## src/rtl/hp_sub_if.sv

```systemverilog
// Operand/result handshake bundle for hp_sub; the unit is the slave, the feeder/consumer the master.
interface hp_sub_if #(
    parameter int NEXP = 8,
    parameter int NSIG = 7
);
    localparam int W = NEXP + NSIG + 1;

    logic         in_valid;
    logic         in_ready;
    logic [W-1:0] a;
    logic [W-1:0] b;
    logic         out_valid;
    logic         out_ready;
    logic [W-1:0] s;
    logic [3:0]   flags;
    logic [2:0]   exception;

    modport slave (
        input  in_valid, a, b, out_ready,
        output in_ready, out_valid, s, flags, exception
    );

    modport master (
        output in_valid, a, b, out_ready,
        input  in_ready, out_valid, s, flags, exception
    );
endinterface

```

## src/rtl/hp_sub.sv

```systemverilog
// Multi-cycle bfloat16-style subtractor s = a - b, truncating (round toward zero).
// States: IDLE accept pair | ALIGN specials or align | OP add/sub | NORM one shift or pack | DONE hold result
module hp_sub #(
    parameter int NEXP = 8,
    parameter int NSIG = 7
) (
    input  logic    clk,
    input  logic    rst,
    hp_sub_if.slave bus
);
    localparam int W  = NEXP + NSIG + 1;
    localparam int SW = NSIG + 4;
    localparam logic [NEXP-1:0] EXP_ONE = NEXP'(1);
    localparam logic [NEXP-1:0] EXP_MAX = '1;
    localparam logic [NEXP-1:0] EXP_SAT = NEXP'(SW);
    localparam logic [W-1:0]    QNAN    = {1'b0, {NEXP{1'b1}}, 1'b1, {(NSIG-1){1'b0}}};

    typedef enum logic [2:0] {S_IDLE, S_ALIGN, S_OP, S_NORM, S_DONE} state_t;

    state_t          state_q;
    logic [W-1:0]    a_q, b_q;
    logic            in_ready_q, out_valid_q;
    logic [W-1:0]    s_q;
    logic [3:0]      flags_q;
    logic [2:0]      exc_q;
    logic            sign_a_q, sign_b_q, sign_q;
    logic [SW-1:0]   mag_a_q, mag_b_q;
    logic [SW:0]     sig_q;
    logic [NEXP-1:0] exp_q;

    logic            a_sgn, b_sgn;
    logic [NEXP-1:0] a_exp, b_exp;
    logic [NSIG-1:0] a_frc, b_frc;
    logic            a_nan, b_nan, a_snan, b_snan, a_inf, b_inf, a_zero, b_zero;

    assign {a_sgn, a_exp, a_frc} = a_q;
    assign {b_sgn, b_exp, b_frc} = b_q;

    assign a_nan  = (a_exp == EXP_MAX) && (a_frc != '0);
    assign b_nan  = (b_exp == EXP_MAX) && (b_frc != '0);
    assign a_snan = a_nan && !a_frc[NSIG-1];
    assign b_snan = b_nan && !b_frc[NSIG-1];
    assign a_inf  = (a_exp == EXP_MAX) && (a_frc == '0);
    assign b_inf  = (b_exp == EXP_MAX) && (b_frc == '0);
    assign a_zero = (a_exp == '0) && (a_frc == '0);
    assign b_zero = (b_exp == '0) && (b_frc == '0);

    logic         spc_d;
    logic [W-1:0] spc_s_d;
    logic [3:0]   spc_flags_d;
    logic [2:0]   spc_exc_d;

    always_comb begin
        spc_d       = 1'b1;
        spc_s_d     = QNAN;
        spc_flags_d = 4'b1000;
        spc_exc_d   = 3'b000;
        if (a_nan || b_nan) begin
            spc_exc_d = {a_snan || b_snan, 2'b00};
        end else if (a_inf && b_inf && (a_sgn == b_sgn)) begin
            spc_exc_d = 3'b100;
        end else if (a_inf) begin
            spc_s_d     = {a_sgn, EXP_MAX, {NSIG{1'b0}}};
            spc_flags_d = 4'b0100;
        end else if (b_inf) begin
            spc_s_d     = {~b_sgn, EXP_MAX, {NSIG{1'b0}}};
            spc_flags_d = 4'b0100;
        end else if (a_zero && b_zero) begin
            // only (-0) - (+0) keeps the negative sign
            spc_s_d     = {a_sgn & ~b_sgn, {(W-1){1'b0}}};
            spc_flags_d = 4'b0010;
        end else begin
            spc_d       = 1'b0;
            spc_s_d     = '0;
            spc_flags_d = 4'b0000;
        end
    end

    logic [NEXP-1:0] a_eff, b_eff, exp_diff_d, exp_big_d;
    logic [SW-1:0]   a_sig, b_sig, mag_a_d, mag_b_d;
    logic            a_big;

    always_comb begin
        a_eff      = (a_exp == '0) ? EXP_ONE : a_exp;
        b_eff      = (b_exp == '0) ? EXP_ONE : b_exp;
        a_sig      = {(a_exp != '0), a_frc, 3'b000};
        b_sig      = {(b_exp != '0), b_frc, 3'b000};
        a_big      = (a_eff >= b_eff);
        exp_diff_d = a_big ? (a_eff - b_eff) : (b_eff - a_eff);
        exp_big_d  = a_big ? a_eff : b_eff;
        mag_a_d    = a_sig;
        mag_b_d    = b_sig;
        if (a_big) begin
            mag_b_d = (exp_diff_d >= EXP_SAT) ? '0 : (b_sig >> exp_diff_d);
        end else begin
            mag_a_d = (exp_diff_d >= EXP_SAT) ? '0 : (a_sig >> exp_diff_d);
        end
    end

    logic [SW:0] op_sum_d;
    logic        op_sign_d;

    always_comb begin
        op_sum_d  = '0;
        op_sign_d = sign_a_q;
        if (sign_a_q == sign_b_q) begin
            op_sum_d = {1'b0, mag_a_q} + {1'b0, mag_b_q};
        end else if (mag_a_q >= mag_b_q) begin
            op_sum_d = {1'b0, mag_a_q - mag_b_q};
        end else begin
            op_sum_d  = {1'b0, mag_b_q - mag_a_q};
            op_sign_d = sign_b_q;
        end
    end

    logic [W-1:0] pk_s_d;
    logic [3:0]   pk_flags_d;
    logic [2:0]   pk_exc_d;

    always_comb begin
        pk_s_d     = {sign_q, exp_q, sig_q[SW-2 -: NSIG]};
        pk_flags_d = 4'b0000;
        pk_exc_d   = 3'b000;
        if (exp_q == EXP_MAX) begin
            pk_s_d     = {sign_q, EXP_MAX, {NSIG{1'b0}}};
            pk_flags_d = 4'b0100;
            pk_exc_d   = 3'b010;
        end else if (!sig_q[SW-1]) begin
            pk_s_d     = {sign_q, {NEXP{1'b0}}, sig_q[SW-2 -: NSIG]};
            pk_flags_d = 4'b0001;
            pk_exc_d   = 3'b001;
        end
    end

    always_ff @(posedge clk) begin
        if (rst) begin
            state_q     <= S_IDLE;
            a_q         <= '0;
            b_q         <= '0;
            in_ready_q  <= 1'b1;
            out_valid_q <= 1'b0;
            s_q         <= '0;
            flags_q     <= '0;
            exc_q       <= '0;
            sign_a_q    <= 1'b0;
            sign_b_q    <= 1'b0;
            sign_q      <= 1'b0;
            mag_a_q     <= '0;
            mag_b_q     <= '0;
            sig_q       <= '0;
            exp_q       <= '0;
        end else begin
            case (state_q)
                S_IDLE: begin
                    if (bus.in_valid) begin
                        a_q        <= bus.a;
                        b_q        <= bus.b;
                        in_ready_q <= 1'b0;
                        state_q    <= S_ALIGN;
                    end
                end
                S_ALIGN: begin
                    if (spc_d) begin
                        s_q         <= spc_s_d;
                        flags_q     <= spc_flags_d;
                        exc_q       <= spc_exc_d;
                        out_valid_q <= 1'b1;
                        state_q     <= S_DONE;
                    end else begin
                        sign_a_q <= a_sgn;
                        sign_b_q <= ~b_sgn;
                        mag_a_q  <= mag_a_d;
                        mag_b_q  <= mag_b_d;
                        exp_q    <= exp_big_d;
                        state_q  <= S_OP;
                    end
                end
                S_OP: begin
                    if (op_sum_d == '0) begin
                        s_q         <= '0;
                        flags_q     <= 4'b0010;
                        exc_q       <= 3'b000;
                        out_valid_q <= 1'b1;
                        state_q     <= S_DONE;
                    end else begin
                        sig_q   <= op_sum_d;
                        sign_q  <= op_sign_d;
                        state_q <= S_NORM;
                    end
                end
                S_NORM: begin
                    if (sig_q[SW]) begin
                        sig_q <= sig_q >> 1;
                        exp_q <= exp_q + EXP_ONE;
                    end else if (!sig_q[SW-1] && (exp_q > EXP_ONE)) begin
                        sig_q <= sig_q << 1;
                        exp_q <= exp_q - EXP_ONE;
                    end else begin
                        s_q         <= pk_s_d;
                        flags_q     <= pk_flags_d;
                        exc_q       <= pk_exc_d;
                        out_valid_q <= 1'b1;
                        state_q     <= S_DONE;
                    end
                end
                S_DONE: begin
                    if (bus.out_ready) begin
                        out_valid_q <= 1'b0;
                        in_ready_q  <= 1'b1;
                        state_q     <= S_IDLE;
                    end
                end
                default: begin
                    out_valid_q <= 1'b0;
                    in_ready_q  <= 1'b1;
                    state_q     <= S_IDLE;
                end
            endcase
        end
    end

    assign bus.in_ready  = in_ready_q;
    assign bus.out_valid = out_valid_q;
    assign bus.s         = s_q;
    assign bus.flags     = flags_q;
    assign bus.exception = exc_q;
endmodule

```

## src/flat_wrapper.sv

```systemverilog
// flat-port wrapper written by rule: the top's interface ports become plain ports
module hp_sub_flat 
#(
    parameter int NEXP = 8,
    parameter int NSIG = 7
)
  (clk, rst, bus_in_valid, bus_a, bus_b, bus_out_ready, bus_in_ready, bus_out_valid, bus_s, bus_flags, bus_exception);
  hp_sub_if #(.NEXP(NEXP), .NSIG(NSIG)) bus_i ();
  input  logic clk;
  input  logic rst;
  input wire logic [$bits(bus_i.in_valid)-1:0] bus_in_valid;
  input wire logic [$bits(bus_i.a)-1:0] bus_a;
  input wire logic [$bits(bus_i.b)-1:0] bus_b;
  input wire logic [$bits(bus_i.out_ready)-1:0] bus_out_ready;
  output wire logic [$bits(bus_i.in_ready)-1:0] bus_in_ready;
  output wire logic [$bits(bus_i.out_valid)-1:0] bus_out_valid;
  output wire logic [$bits(bus_i.s)-1:0] bus_s;
  output wire logic [$bits(bus_i.flags)-1:0] bus_flags;
  output wire logic [$bits(bus_i.exception)-1:0] bus_exception;
  assign bus_i.in_valid = bus_in_valid;
  assign bus_i.a = bus_a;
  assign bus_i.b = bus_b;
  assign bus_i.out_ready = bus_out_ready;
  assign bus_in_ready = bus_i.in_ready;
  assign bus_out_valid = bus_i.out_valid;
  assign bus_s = bus_i.s;
  assign bus_flags = bus_i.flags;
  assign bus_exception = bus_i.exception;
  hp_sub #(.NEXP(NEXP), .NSIG(NSIG)) u_core (.clk(clk), .rst(rst), .bus(bus_i));
endmodule
```

## config.mk

```make
export PLATFORM = asap7
export DESIGN_NAME = hp_sub_flat
export DESIGN_NICKNAME = d
export VERILOG_FILES = /design/src/rtl/hp_sub_if.sv /design/src/rtl/hp_sub.sv /design/src/flat_wrapper.sv
export SDC_FILE = /design/constraint.sdc
export NUM_CORES = 1
export LEC_CHECK = 0
export ABC_AREA = 1
export BUFFER_PORTS_ARGS = -buffer_cell BUFx3_ASAP7_75t_R
export CAP_MARGIN = 20
export CORE_ASPECT_RATIO = 0.6
export CORE_MARGIN = 1
export CORE_UTILIZATION = 55
export CORNER = BC
export CTS_BUF_LIST = BUFx8_ASAP7_75t_R
export CTS_CLUSTER_SIZE = 8
export DETAILED_ROUTE_END_ITERATION = 10
export HOLD_SLACK_MARGIN = 8.0
export PLACE_DENSITY_LB_ADDON = 0.05
export SYNTH_ARGS = -nofsm -noshare
export SYNTH_HDL_FRONTEND = slang
export SYNTH_SLANG_ARGS = --single-unit
```

## constraint.sdc

```tcl
# times in ps, capacitances in fF
create_clock -name clk -period 1000 [get_ports clk]
set_input_delay 150 -clock clk [delete_from_list [all_inputs] [get_ports clk]]
set_output_delay 150 -clock clk [all_outputs]
set_load 2 [all_outputs]
```

# Word level (Yosys, flattened, before mapping)
# Index checks and enable logic that the tools add are counted.
[op_classes]
addsub = 7
reduce_logical = 41
n_mux = 74
magnitude_cmp = 4
shifts = 2
n_eq_ne = 18
bitwise_logic = 6
[op_table]
columns = ["op", "count"]
rows = [
  ["16-bit 2-to-1 mux", 9],
  ["8-bit 2-to-1 mux", 7],
  ["11-bit 2-to-1 mux", 5],
  ["12-bit 2-to-1 mux", 4],
  ["16-bit one-hot mux with 3 select lines", 1],
  ["3-bit 2-to-1 mux", 13],
  ["4-bit 2-to-1 mux", 9],
  ["15-bit 2-to-1 mux", 2],
  ["8-bit equality test, second input constant", 3],
  ["12-bit one-hot mux with 2 select lines", 1],
  ["11-bit by 8-bit >> shifter with 11-bit output", 2],
  ["11-bit subtractor", 2],
  ["8-bit zero test", 2],
  ["1-bit 2-to-1 mux", 16],
  ["8-bit one-hot mux with 2 select lines", 1],
  ["8-bit nonzero test", 2],
  ["8-bit subtractor", 2],
  ["3-bit one-hot mux with 5 select lines", 1],
  ["7-bit zero test", 2],
  ["7-bit nonzero test", 2],
  ["11-bit by 11-bit adder with 12-bit output", 1],
  ["1-bit logical AND", 12],
  ["12-bit zero test", 1],
  ["2-bit inequality test, second input constant", 6],
  ["other kinds (30)", 46],
]
[word_totals]
ff_bits = 105

# Logic depth before layout (Yosys ltp)
# Gate-level depths: netlist (run 1).
[logic_depth]
word_depth = 10
ltp_mapped = 23

# Worst setup path before layout (run 1)
# OpenSTA, ideal clock, no wires.
[synth_path]
path_type = "reg-to-reg"
start = "reg u_core.b_q[8]"
end = "reg u_core.mag_b_q[7]"
path_stages_with_launch = 21
setup_slack_ps = 592.4
period_less_slack_ps = 407.6
required_ps = 985.0
arrival_ps = 392.6
n_path_buf = 1
setup_time_ps = 15.0
path_cell_list = "DFFHQNx1 -> AND4x1 -> AOI21x1 -> INVx1 -> NAND2x1 -> FAx1 -> OAI21x1 -> NAND2x2 -> NAND2x2 -> INVx2 -> AOI21x1 -> NOR2x1 -> INVx1 -> OAI21x1 -> NOR2x2 -> BUFx6f -> AND3x1 -> OAI21x1 -> NAND2x1 -> AO21x1 -> AND2x2"
[synth_between]
elab_chain_len = 10
[synth_lines]
columns = ["element", "line_no", "rtl"]
rows = [
  ["start, declared", "hp_sub.sv:21", "logic [W-1:0] a_q, b_q;"],
  ["start signal, assigned", "hp_sub.sv:157", "b_q <= bus.b;"],
  ["parallel branches: the longest is 10 deep, another holds 8-bit subtractor", "--", ""],
  ["end signal, assigned", "hp_sub.sv:173", "mag_b_q <= mag_b_d;"],
  ["end, declared", "hp_sub.sv:27", "logic [SW-1:0] mag_a_q, mag_b_q;"],
]
# Several ways; the timed one is not identified.
# A chain may end at the register's enable or synchronous reset.

# Worst setup path in the final report (run 1)
[layout_path]
start = "reg u_core.state_q[0]"
end = "reg u_core.s_q[5], in the netlist u_core.bus.s[5]"
[layout_between]
elab_chain_len = 3
[layout_lines]
columns = ["element", "line_no", "rtl"]
rows = [
  ["start, declared", "hp_sub.sv:20", "state_t state_q;"],
  ["start signal, assigned", "hp_sub.sv:137", "state_q <= S_IDLE;"],
  ["start signal, assigned", "hp_sub.sv:159", "state_q <= S_ALIGN;"],
  ["start signal, assigned", "hp_sub.sv:168", "state_q <= S_DONE;"],
  ["3-bit by 2-bit equality test with 1-bit output or 3-bit by 1-bit equality test with 1-bit output (tied branches)", "hp_sub.sv:153", "case (state_q)"],
  ["2-bit inequality test (no source line), or another cell as far along", "--", ""],
  ["5-bit AND reduction (no source line)", "--", ""],
  ["end signal, assigned", "hp_sub.sv:164", "s_q <= spc_s_d;"],
  ["end signal, assigned", "hp_sub.sv:199", "s_q <= pk_s_d;"],
  ["end, declared", "hp_sub.sv:23", "logic [W-1:0] s_q;"],
]
# Parallel ways exist; a longest one is shown, timed or not.

==> results_tabular.tex, run 1 <==
\begin{tabular}{lr}
\hline
Metric & Value \\
\hline
\multicolumn{2}{l}{\textbf{Status}} \\
Run status & finished, final reports clean \\
\multicolumn{2}{l}{\textbf{Global route}} \\
Largest net degree at the start of global routing & 66 \\
Wire length of the first global-routing pass & 5.297 mm \\
Via count of the first global-routing pass & just under 10000 \\
Total congestion overflow & 0 \\
Global router's overall resource usage & 0.1163 \\
\multicolumn{2}{l}{\textbf{Yosys}} \\
Most instantiated library cell after synthesis & INVx1\_ASAP7\_75t\_R \\
Fraction of synthesis flops using an asynchronous set or reset pin & 0 \\
Leading register cell type out of synthesis & DFFHQNx1\_ASAP7\_75t\_R \\
Post-synth top area share & 0.1970 \\
Ranking of synthesized cells by instance count & INVx1\_ASAP7\_75t\_R (195), AOI21x1\_ASAP7\_75t\_R (135), OAI21x1\_ASAP7\_75t\_R (135) \\
Sequential share of the synthesized area & 0.1970 \\
Cell taking the most area after synthesis & DFFHQNx1\_ASAP7\_75t\_R \\
Net count after synthesis & between 1000 and 1500 \\
Ys Warns & 1 \\
Average instance area after synthesis & approximately 0.11 µm² \\
Netlist area before placement & between 150 and 200 µm² \\
Synthesized instance count & $\sim$1300 \\
Total of flip-flops plus latches after synthesis & 104 \\
Count of cell types in the netlist & 42 \\
Cell types with the largest area share after synthesis & DFFHQNx1\_ASAP7\_75t\_R (20\%), AOI21x1\_ASAP7\_75t\_R (10\%), OAI21x1\_ASAP7\_75t\_R (10\%) \\
\multicolumn{2}{l}{\textbf{STA}} \\
Final hold violation count & 0 \\
Final Cycle Share & 0.5193 \\
Layout Skew & 4.847 ps \\
Max Transition Viols Final & 0 \\
Crit path time final & 519.3 ps \\
Max Clk Rate & 1926 MHz \\
Slew @ Worst Pin & 229.8 ps \\
Max\_slew headroom & 0.2817 \\
Setup repair after global routing missed its margin & no \\
Setup-violating endpoint count in the final report & 0 \\
Setup TNS & 0 ps \\
\multicolumn{2}{l}{\textbf{Layout}} \\
Number of nets at the end of the flow & 1389 \\
Total of fill cells in the finished design & $\sim$1500 \\
Fraction of final layout cells sized beyond drive strength 1 & 0.2120 \\
Number of diodes added for antenna fixing & 0 \\
Synthesis-to-layout area growth & 3.382\% \\
\multicolumn{2}{l}{\textbf{Worst setup path}} \\
Launching point of the worst reg2reg path & u\_core.state\_q[0] \\
Endpoint arrival time on the critical path & 560 ps \\
Worst R2R Path Depth & 8 \\
Crit path required time & 1041 ps \\
CP Capture Type & flop \\
Class of the most critical setup path & flop to flop \\
Ordered cell list for the critical path & INVx1 -> AND3x1 -> INVx1 -> AO21x1 -> OA21x2 -> INVx1 -> OAI21x1 -> AOI21x1 \\
Maximum fanout along the worst path & 23 \\
Worst setup slack for register-to-register paths & 481 ps \\
End point of the critical path & u\_core.bus.s[5] \\
Kind of cell adding the most delay to the critical path & buffers and inverters \\
Crit-path slowest cell & INVx1\_ASAP7\_75t\_R \\
CP max stage delay & 130 ps \\
Setup crit start & u\_core.state\_q[0] \\
Crit Reg-Reg Endpoint & u\_core.bus.s[5] \\
Cell repeated most along the worst path & INVx1\_ASAP7\_75t\_R \\
CP Buf/Inv Count & 3 \\
Worst path depth & 8 \\
Category of the worst setup path launch point & flop \\
\multicolumn{2}{l}{\textbf{Hold path}} \\
Source of the worst hold timing path & u\_core.bus.out\_valid \\
Worst min-delay path class & flop to flop \\
\multicolumn{2}{l}{\textbf{Die}} \\
Std-Cell Rows & 47 \\
Area inside the core boundary & around 270 µm² \\
Total I/O pin count & 61 \\
Die width & 23.60 µm \\
Die footprint & about 350 µm² \\
Effective utilization at floorplan & 0.5629 \\
Vert. Die Dim & 14.96 µm \\
\multicolumn{2}{l}{\textbf{Job}} \\
Max-cap violations & 0 \\
\multicolumn{2}{l}{\textbf{Route}} \\
Aggregate routed wire length & 3.377 mm \\
Iteration-0 DRC Markers & 241 \\
Number of vias per cell & 7.906 \\
Post-route DRC violation count & 0 \\
Vias & 11450 \\
Drt first pass iters & 4 \\
Number of antenna-violating nets in the routed design & 0 \\
Post-DR wirelength/cell & 2.332 µm \\
\multicolumn{2}{l}{\textbf{CTS}} \\
Number of buffers created by CTS & 9 \\
Number of resized instances in the post-cts repair step & 0 \\
Buffer levels on the longest clock path & 2 \\
Buffer count from post-CTS setup fixing & 0 \\
Total clock sinks & 104 \\
CTS tree & done \\
Clock latency reported for the late side of the worst-skew pair & 46 ps \\
CTS root buffer & BUFx8\_ASAP7\_75t\_R \\
H-tree lvl count & 3 \\
Post-cts hold buffer count & 0 \\
Clock transition at the registers of the reported paths & 16 ps \\
\multicolumn{2}{l}{\textbf{Place}} \\
Final Wtd Congestion & about 0.58 \\
Placed wire-length estimate & roughly 2.7 mm \\
Port-buffer cells & 60 \\
\hline
\end{tabular}
-- logic make-up (layout without fill, tap and decap cells) --
logic type               count (synthesis)  in the layout  share of synthesized area
AO/OA/AOI/OAI                          485            485                     0.3464
AND/OR/NAND/NOR                        441            441                     0.3133
buffers and inverters                  269            280                    0.09785
flip-flops                             104            104                     0.1970
XOR/XNOR                                34             34                    0.03552
adder cells (fa/ha/maj)                 10             10                   0.009946
-- sequential cells by signal, summed over array words and instances (netlist names), 8 cells and up --
signal / flops
u_core.sig_q: 12
u_core.b_q: 16
u_core.mag_b_q: 11
u_core.a_q: 16
u_core.exp_q: 8
u_core.mag_a_q: 11
u_core.bus.s: 16
-- worst register-to-register path, delay by kind of cell, from the launching register on --
kind / cells / stage delay (ps)
buffers and inverters: 3 / 238
AO/OA/AOI/OAI: 4 / 181
flip-flops: 1 / 55
AND/OR/NAND/NOR: 1 / 41
-- layout by cell type, fill, tap and decap left out, types with 34 or more instances in the layout --
| cell type | count |
|---|---|
| NAND2x1_ASAP7_75t_R | 129 |
| AND3x1_ASAP7_75t_R | 48 |
| NAND3x1_ASAP7_75t_R | 47 |
| DFFHQNx1_ASAP7_75t_R | 104 |
| OA21x2_ASAP7_75t_R | 52 |
| NOR2x1_ASAP7_75t_R | 114 |
| BUFx3_ASAP7_75t_R | 62 |
| AOI21x1_ASAP7_75t_R | 135 |
| AO21x1_ASAP7_75t_R | 104 |
| AND2x2_ASAP7_75t_R | 34 |
| INVx1_ASAP7_75t_R | 195 |
| OAI21x1_ASAP7_75t_R | 135 |
-- per-stage QoR --
stage	utilization	hold slack, ps	std cells	setup slack [ps]	area (µm²)
final	0.5820	36.71	1448	480.7	159.1
after global routing	0.5820	37.63	1448	462.5	159.1
after CTS	0.5799	36.53	1446	481.0	158.5
after detailed placement	0.5717	36.25	1431	485.7	156.3
after global placement	0.5701	36.39	1429	489.0	155.9
after floorplan	-	35.20	1343	592.4	153.9
-- routing by layer --
| layer | up-vias | track usage | routed length [µm] |
|---|---|---|---|
| M1 | 4483 | - | - |
| M2 | 6276 | 0.3249 | 1594 |
| M3 | 651 | 0.1946 | 1409 |
| M4 | 38 | 0.03458 | 333 |
| M5 | 0 | 0.01596 | 41 |
| M6 | 0 | 0 | 0 |
| M7 | - | 0 | 0 |
-- worst min path at each step --
stage / end / slack [ps] / cells past startpoint
2_1_floorplan: u_core.bus.out_valid / 35 / 1
3_5_place_dp: u_core.bus.out_valid / 36 / 1
5_1_grt: u_core.bus.out_valid / 38 / 1
3_3_place_gp: u_core.bus.out_valid / 36 / 1
4_1_cts: u_core.bus.out_valid / 37 / 1
6_report: u_core.bus.out_valid / 37 / 1
-- layout make-up --
class / count / area [µm²] / area share
Tap cell: 94 / 2.741 / 0.01723
Inverter: 199 / 8.792 / 0.05525
Multi-Input combinational cell: 970 / 108.6 / 0.6824
Clock inverter: 6 / 0.6561 / 0.004123
Sequential cell: 104 / 30.33 / 0.1906
Clock buffer: 9 / 1.575 / 0.009896
Timing Repair Buffer: 66 / 6.444 / 0.04050
Power of run 1 is not shown: default switching activity piles up to over one toggle a cycle in this logic, so the estimate is an artifact.
==> run 2, diff against run 1 <==
==> constraint.sdc (replaced) <==
# times in ps, capacitances in fF
create_clock -name clk -period 550 [get_ports clk]
set_input_delay 82.5 -clock clk [delete_from_list [all_inputs] [get_ports clk]]
set_output_delay 82.5 -clock clk [all_outputs]
set_load 2 [all_outputs]
==> run 2 against run 1 <==
  * Clock-buffer cell count did not move
  * Clock skew shrank 0.089 ps
  * Critical endpoint is now u_core.mag_b_q[6]
  * Global-route usage grew 0.28 points
  * Via count rose by 0.98%
  * Critical path type unchanged
  * Largest cell class unchanged
==> results_tabular.tex, run 2 (synthesis gave the netlist of run 1 again) <==
\begin{tabular}{lr}
\hline
Metric & Value \\
\hline
\multicolumn{2}{l}{\textbf{Status}} \\
Run status & finished, final reports clean \\
\multicolumn{2}{l}{\textbf{Hold path}} \\
Source of the worst hold timing path & u\_core.bus.out\_valid \\
Cell depth of the worst hold path & 1 (unchanged) \\
Endpoint with the worst hold slack & u\_core.bus.out\_valid \\
Worst min-delay path class & flop to flop \\
\multicolumn{2}{l}{\textbf{Die}} \\
Die footprint & 352.9 µm² (unchanged) \\
Area inside the core boundary & 273.4 µm² (unchanged) \\
Std-Cell Rows & 47 (unchanged) \\
Vert. Die Dim & 14.96 µm (unchanged) \\
Effective utilization at floorplan & 0.5629 (unchanged) \\
Total I/O pin count & 61 (unchanged) \\
Die width & 23.60 µm (unchanged) \\
\multicolumn{2}{l}{\textbf{STA}} \\
Max Clk Rate & 1948 MHz (+1.2\%) \\
Setup-violating endpoint count in the final report & 0 (unchanged) \\
Slew @ Worst Pin & 262.0 ps (+32.14 ps) \\
Final Cycle Share & 0.9332 (+0.4139) \\
Hold slack & 37.44 ps (+0.7356 ps) \\
Setup repair after global routing missed its margin & no \\
Setup TNS & 0 ps (unchanged) \\
Crit path time final & 513.3 ps (-6.018 ps) \\
Max Transition Viols Final & 0 (unchanged) \\
Final hold violation count & 0 (unchanged) \\
Max\_slew headroom & 0.1813 (-0.1004) \\
Layout Skew & 4.758 ps (-0.08899 ps) \\
\multicolumn{2}{l}{\textbf{Global route}} \\
Routing usage on M4 & 0.03763 (+0.003054) \\
Via count of the first global-routing pass & 9942 (+0.46\%) \\
Gr busiest metal & M2 \\
Largest net degree at the start of global routing & 66 (unchanged) \\
Global router's overall resource usage & 0.1191 (+0.002799) \\
Fraction of M2 tracks used by global routing & 0.3301 (+0.005239) \\
M3 Resource Use GR & 0.1983 (+0.003656) \\
Wire length of the first global-routing pass & 5.402 mm (+2.0\%) \\
Total congestion overflow & 0 (unchanged) \\
\multicolumn{2}{l}{\textbf{Worst setup path}} \\
Crit Reg-Reg Endpoint & u\_core.mag\_b\_q[6] \\
Worst setup slack for register-to-register paths & 37 ps (-444 ps) \\
Maximum fanout along the worst path & 27 (+17\%) \\
Launching point of the worst reg2reg path & u\_core.b\_q[14] \\
Category of the worst setup path launch point & flop \\
Endpoint arrival time on the critical path & 556 ps (-4 ps) \\
Class of the most critical setup path & flop to flop \\
Worst R2R Path Depth & 18 (+10) \\
CP Capture Type & flop \\
Crit path required time & 593 ps (-448 ps) \\
\multicolumn{2}{l}{\textbf{Place}} \\
Port-buffer cells & 60 (unchanged) \\
Final Wtd Congestion & 0.5962 (+2.4\%) \\
Placed wire-length estimate & 2.796 mm (+3.3\%) \\
Cell area after placement & 157.3 µm² (+0.62\%) \\
\multicolumn{2}{l}{\textbf{Route}} \\
Aggregate routed wire length & 3.460 mm (+2.5\%) \\
Post-route DRC violation count & 0 (unchanged) \\
Drt first pass iters & 3 (-1) \\
Vias & 11560 (+0.98\%) \\
Iteration-0 DRC Markers & 247 (+2.5\%) \\
Number of vias per cell & 7.940 (+0.42\%) \\
Number of antenna-violating nets in the routed design & 0 (unchanged) \\
Post-DR wirelength/cell & 2.376 µm (+1.9\%) \\
\multicolumn{2}{l}{\textbf{Layout}} \\
Number of diodes added for antenna fixing & 0 (unchanged) \\
Number of nets at the end of the flow & 1396 (+0.50\%) \\
Most common cell after layout, fill and taps aside & INVx1\_ASAP7\_75t\_R \\
Commonest cells after routing, fill and taps aside & INVx1\_ASAP7\_75t\_R (195), OAI21x1\_ASAP7\_75t\_R (135), AOI21x1\_ASAP7\_75t\_R (135), NAND2x1\_ASAP7\_75t\_R (129), NOR2x1\_ASAP7\_75t\_R (114) \\
Final Instance Area & 159.7 µm² (+0.38\%) \\
Core Util, Final & 0.5842 (+0.002240) \\
Total of fill cells in the finished design & 1556 (+1.1\%) \\
Fraction of final layout cells sized beyond drive strength 1 & 0.2166 (+0.004629) \\
Synthesis-to-layout area growth & 3.779\% \\
\multicolumn{2}{l}{\textbf{CTS}} \\
Clock latency reported for the late side of the worst-skew pair & 47 ps (about the same) \\
Post-cts hold buffer count & 0 (unchanged) \\
Number of resized instances in the post-cts repair step & 0 (unchanged) \\
Buffer count from post-CTS setup fixing & 0 (unchanged) \\
Total clock sinks & 104 (unchanged) \\
Clock transition at the registers of the reported paths & 17 ps (about the same) \\
Buffer levels on the longest clock path & 2 (unchanged) \\
CTS root buffer & BUFx8\_ASAP7\_75t\_R \\
CTS tree & done \\
Number of buffers created by CTS & 9 (unchanged) \\
H-tree lvl count & 3 (unchanged) \\
\multicolumn{2}{l}{\textbf{Job}} \\
Max-cap violations & 0 (unchanged) \\
\hline
\end{tabular}
[run 2: worst max path at each step]
stage | slack [ps] | depth (start not counted) | from | end
2_1_floorplan | 142 | 20 | u_core.b_q[8] | u_core.mag_b_q[7]
3_3_place_gp | 59 | 19 | u_core.b_q[8] | u_core.mag_b_q[7]
3_5_place_dp | 49 | 19 | u_core.b_q[8] | u_core.mag_b_q[7]
4_1_cts | 48 | 20 | u_core.b_q[8] | u_core.mag_b_q[4]
5_1_grt | 21 | 20 | u_core.b_q[14] | u_core.mag_b_q[4]
6_report | 37 | 18 | u_core.b_q[14] | u_core.mag_b_q[6]
[run 2: final cells by class]
class | instances | area [µm²] | share of cell area
timing repair buffer | 73 | 6.823 | 0.04272
multi-input combinational | 970 | 108.6 | 0.6798
inverter | 199 | 8.792 | 0.05504
clock inverter | 7 | 0.8894 | 0.005568
sequential | 104 | 30.33 | 0.1899
clock buffer | 9 | 1.575 | 0.009858
tap | 94 | 2.741 | 0.01716
[run 2: metrics by stage]
step / worst slack [ps] / std cells
detailed placement: 48.62 / 1440
floorplan: 142.4 / 1343
global placement: 58.75 / 1438
CTS: 48.35 / 1456
finish: 36.75 / 1456
global route: 20.60 / 1456
[run 2: layer usage]
layer | wire, µm | up-vias
M7 | 0 | -
M6 | 0 | 0
M5 | 50 | 0
M4 | 384 | 51
M3 | 1435 | 701
M2 | 1590 | 6316
M1 | - | 4492
[run 2: critical path, cell delays in order (launching register included)]
cell	delay, ps
DFFHQNx1_ASAP7_75t_R	55
AND4x1_ASAP7_75t_R	26
AOI21x1_ASAP7_75t_R	20
INVx1_ASAP7_75t_R	19
NAND2x1_ASAP7_75t_R	22
FAx1_ASAP7_75t_R	29
OAI21x1_ASAP7_75t_R	24
NAND2x2_ASAP7_75t_R	16
NAND2x2_ASAP7_75t_R	42
INVx2_ASAP7_75t_R	36
NAND2x1_ASAP7_75t_R	26
AOI21x1_ASAP7_75t_R	12
OAI21x1_ASAP7_75t_R	18
NOR2x2_ASAP7_75t_R	43
NAND3x1_ASAP7_75t_R	33
AOI21x1_ASAP7_75t_R	16
OR2x2_ASAP7_75t_R	21
OA21x2_ASAP7_75t_R	16
OA21x2_ASAP7_75t_R	16
Power of run 2 is left out for the same reason.
==> run 3, diff against run 2 <==
--- a/config.mk
+++ b/config.mk
@@ -5,7 +5,7 @@
 export SDC_FILE = /design/constraint.sdc
 export NUM_CORES = 1
 export LEC_CHECK = 0
-export ABC_AREA = 1
+export ABC_AREA = 0
 export BUFFER_PORTS_ARGS = -buffer_cell BUFx3_ASAP7_75t_R
 export CAP_MARGIN = 20
 export CORE_ASPECT_RATIO = 0.6
==> run 3 against run 2 <==
  * Hold slack better by 3.9 ps
  * Global-route usage increased by 0.054 points
  * Cell count down 21%
  * Worst setup slack improved by 26 ps
  * Highest routed layer is now M6
  * Flip-flop and latch count is the same
  * Critical path type unchanged
  * Utilization fell by 0.56 points
  * Synthesized area down 18%
==> results_tabular.tex, run 3 <==
\begin{tabular}{lr}
\hline
Metric & Value \\
\hline
\multicolumn{2}{l}{\textbf{Worst setup path}} \\
CP max stage delay & 59 ps (+4 ps) \\
Maximum fanout along the worst path & 12 (-56\%) \\
CP Buf/Inv Count & 1 (-1) \\
Crit path required time & 587 ps (-6 ps) \\
Category of the worst setup path launch point & flop \\
Endpoint arrival time on the critical path & 524 ps (-32 ps) \\
CP Capture Type & flop \\
Class of the most critical setup path & flop to flop \\
Kind of cell adding the most delay to the critical path & compound AO/OA/AOI/OAI gates \\
Worst path depth & 18 (unchanged) \\
Ordered cell list for the critical path & OA22x2 -> OA22x2 -> OA22x2 -> AO21x1 -> MAJx2 -> MAJx2 -> INVx1 -> FAx1 -> MAJx2 -> OA21x2 -> NAND2x1 -> AO211x2 -> OA21x2 -> OR5x1 -> AO221x1 -> OR3x1 -> NAND2x1 -> OA211x2 \\
Worst R2R Path Depth & 18 (unchanged) \\
Crit-path slowest cell & DFFHQNx1\_ASAP7\_75t\_R \\
\multicolumn{2}{l}{\textbf{Yosys}} \\
Sequential share of the synthesized area & 0.2400 (+0.04297) \\
Most instantiated library cell after synthesis & DFFHQNx1\_ASAP7\_75t\_R \\
Fraction of synthesis flops using an asynchronous set or reset pin & 0 (unchanged) \\
Net count after synthesis & 1091 (-21\%) \\
Count of cell types in the netlist & 46 (+9.5\%) \\
Netlist area before placement & 126.4 µm² (-18\%) \\
XOR/XNOR Fraction of Synth Area & 0.05123 (+0.01571) \\
Cell types with the largest area share after synthesis & DFFHQNx1\_ASAP7\_75t\_R (24\%), OA211x2\_ASAP7\_75t\_R (7.1\%), NAND2x1\_ASAP7\_75t\_R (6.6\%) \\
Total of flip-flops plus latches after synthesis & 104 (unchanged) \\
Average instance area after synthesis & 0.1201 µm² (+4.8\%) \\
Fraction of the mapped netlist area in compound gates & 0.3450 (-0.001418) \\
Leading register cell type out of synthesis & DFFHQNx1\_ASAP7\_75t\_R \\
Synthesized instance count & 1052 (-22\%) \\
Cell taking the most area after synthesis & DFFHQNx1\_ASAP7\_75t\_R \\
Combinational family with the most area after synthesis & compound AO/OA/AOI/OAI gates \\
Ys Warns & 1 (unchanged) \\
Adder-cell share of the synthesized area & 0.02250 (+0.01255) \\
Ranking of synthesized cells by instance count & DFFHQNx1\_ASAP7\_75t\_R (104), NAND2x1\_ASAP7\_75t\_R (96), INVx1\_ASAP7\_75t\_R (90) \\
Simple-gate share of the synthesized area & 0.2600 (-0.05330) \\
Post-synth top area share & 0.2400 (+0.04297) \\
\multicolumn{2}{l}{\textbf{Place}} \\
Placed cell count & 1128 (-22\%) \\
Port-buffer cells & 60 (unchanged) \\
Worst slack at placement & 62.72 ps (+14.11 ps) \\
Final Wtd Congestion & 0.6371 (+6.9\%) \\
Placed wire-length estimate & 2.280 mm (-18\%) \\
\multicolumn{2}{l}{\textbf{Global route}} \\
Largest net degree at the start of global routing & 60 (-9.1\%) \\
Total congestion overflow & 0 (unchanged) \\
Global router's overall resource usage & 0.1197 (+0.0005389) \\
Via count of the first global-routing pass & 8394 (-16\%) \\
Wire length of the first global-routing pass & 4.554 mm (-16\%) \\
\multicolumn{2}{l}{\textbf{CTS}} \\
Clock transition at the registers of the reported paths & 16 ps (about the same) \\
Total clock sinks & 104 (unchanged) \\
Number of buffers created by CTS & 9 (unchanged) \\
Clock latency reported for the late side of the worst-skew pair & 45 ps (about the same) \\
CTS root buffer & BUFx8\_ASAP7\_75t\_R \\
Buffer levels on the longest clock path & 2 (unchanged) \\
Number of resized instances in the post-cts repair step & 0 (unchanged) \\
CTS tree & done \\
Buffer count from post-CTS setup fixing & 0 (unchanged) \\
Post-cts hold buffer count & 0 (unchanged) \\
H-tree lvl count & 3 (unchanged) \\
\multicolumn{2}{l}{\textbf{Die}} \\
Die width & 21.57 µm (-8.6\%) \\
Effective utilization at floorplan & 0.5583 (-0.004615) \\
Total I/O pin count & 61 (unchanged) \\
Area inside the core boundary & 226.3 µm² (-17\%) \\
Die footprint & 296.4 µm² (-16\%) \\
Std-Cell Rows & 43 (-8.5\%) \\
Vert. Die Dim & 13.74 µm (-8.1\%) \\
\multicolumn{2}{l}{\textbf{Layout}} \\
Core Util, Final & 0.5786 (-0.005602) \\
Number of diodes added for antenna fixing & 0 (unchanged) \\
Most common cell after layout, fill and taps aside & DFFHQNx1\_ASAP7\_75t\_R \\
Total of fill cells in the finished design & 1218 (-22\%) \\
Number of nets at the end of the flow & 1092 (-22\%) \\
Fraction of final layout cells sized beyond drive strength 1 & 0.3529 (+0.1363) \\
Commonest cells after routing, fill and taps aside & DFFHQNx1\_ASAP7\_75t\_R (104), NAND2x1\_ASAP7\_75t\_R (96), INVx1\_ASAP7\_75t\_R (91), OA211x2\_ASAP7\_75t\_R (77), AO21x1\_ASAP7\_75t\_R (73) \\
Final cell count without fillers & 1143 (-21\%) \\
Synthesis-to-layout area growth & 3.635\% \\
\multicolumn{2}{l}{\textbf{STA}} \\
Setup-violating endpoint count in the final report & 0 (unchanged) \\
Setup TNS & 0 ps (unchanged) \\
Max Clk Rate & 2051 MHz (+5.3\%) \\
Max Transition Viols Final & 0 (unchanged) \\
Final Cycle Share & 0.8863 (-0.04684) \\
Slew @ Worst Pin & 207.4 ps (-54.59 ps) \\
Setup repair after global routing missed its margin & no \\
Layout Skew & 4.024 ps (-0.7342 ps) \\
Max\_slew headroom & 0.3519 (+0.1706) \\
Final hold violation count & 0 (unchanged) \\
Final Worst Setup Slack & 62.51 ps (+25.76 ps) \\
Crit path time final & 487.5 ps (-25.76 ps) \\
\multicolumn{2}{l}{\textbf{Route}} \\
Number of vias per cell & 8.777 (+11\%) \\
Post-DR wirelength/cell & 2.604 µm (+9.6\%) \\
Post-route DRC violation count & 0 (unchanged) \\
Aggregate routed wire length & 2.976 mm (-14\%) \\
Drt first pass iters & 4 (+1) \\
Number of antenna-violating nets in the routed design & 0 (unchanged) \\
Iteration-0 DRC Markers & 275 (+11\%) \\
Vias & 10030 (-13\%) \\
\multicolumn{2}{l}{\textbf{Hold path}} \\
Cell depth of the worst hold path & 1 (unchanged) \\
Worst min-delay path class & flop to flop \\
\multicolumn{2}{l}{\textbf{Job}} \\
Max-cap violations & 0 (unchanged) \\
\multicolumn{2}{l}{\textbf{Status}} \\
Run status & finished, final reports clean \\
\hline
\end{tabular}
## run 3: metal layers
layer  global-route usage  wire length, µm
M2                 0.3376             1296
M5                0.01854               46
M3                 0.1876             1201
M6               0.001917                5
M7                      0                0
M4                0.04783              427
## run 3: final timing paths
kind         slack [ps]         endpoint              start
min                  41  u_core.sig_q[0]    u_core.sig_q[0]
min reg2reg          41  u_core.sig_q[0]    u_core.sig_q[0]
max reg2reg          63  u_core.sig_q[6]  u_core.mag_b_q[0]
max                  63  u_core.sig_q[6]  u_core.mag_b_q[0]
## run 3: worst reg2reg max path, stage delays in order (launching register included)
cell,delay [ps]
DFFHQNx1_ASAP7_75t_R,59
OA22x2_ASAP7_75t_R,28
OA22x2_ASAP7_75t_R,21
OA22x2_ASAP7_75t_R,17
AO21x1_ASAP7_75t_R,21
MAJx2_ASAP7_75t_R,23
MAJx2_ASAP7_75t_R,18
INVx1_ASAP7_75t_R,8
FAx1_ASAP7_75t_R,21
MAJx2_ASAP7_75t_R,23
OA21x2_ASAP7_75t_R,18
NAND2x1_ASAP7_75t_R,7
AO211x2_ASAP7_75t_R,16
OA21x2_ASAP7_75t_R,13
OR5x1_ASAP7_75t_R,28
AO221x1_ASAP7_75t_R,29
OR3x1_ASAP7_75t_R,45
NAND2x1_ASAP7_75t_R,53
OA211x2_ASAP7_75t_R,34
## run 3: kinds of logic after synthesis
kind of cell	after synthesis
DFF	104
and+or+nand+nor	360
buffers and inverters	169
xor gates and xnor gates	40
adders and majority gates	20
AOI/OAI and AO/OA	359
## run 3: layout make-up
| cell class | instances | area, µm² | share of cell area |
|---|---|---|---|
| Sequential cell | 104 | 30.33 | 0.2316 |
| Multi-Input combinational cell | 779 | 85.77 | 0.6550 |
| Clock buffer | 9 | 1.575 | 0.01202 |
| Timing Repair Buffer | 68 | 6.007 | 0.04587 |
| Tap cell | 86 | 2.508 | 0.01915 |
| Clock inverter | 6 | 0.7727 | 0.005901 |
| Inverter | 91 | 3.995 | 0.03051 |
## run 3: metrics by stage
stage	instance area [µm²]	hold slack (ps)
after floorplan	126.4	39.43
after global placement	128.6	41.74
after detailed placement	128.6	40.92
after CTS	131.0	41.44
after global routing	131.0	42.59
final	131.0	41.35
Power of run 3 is left out for the same reason.
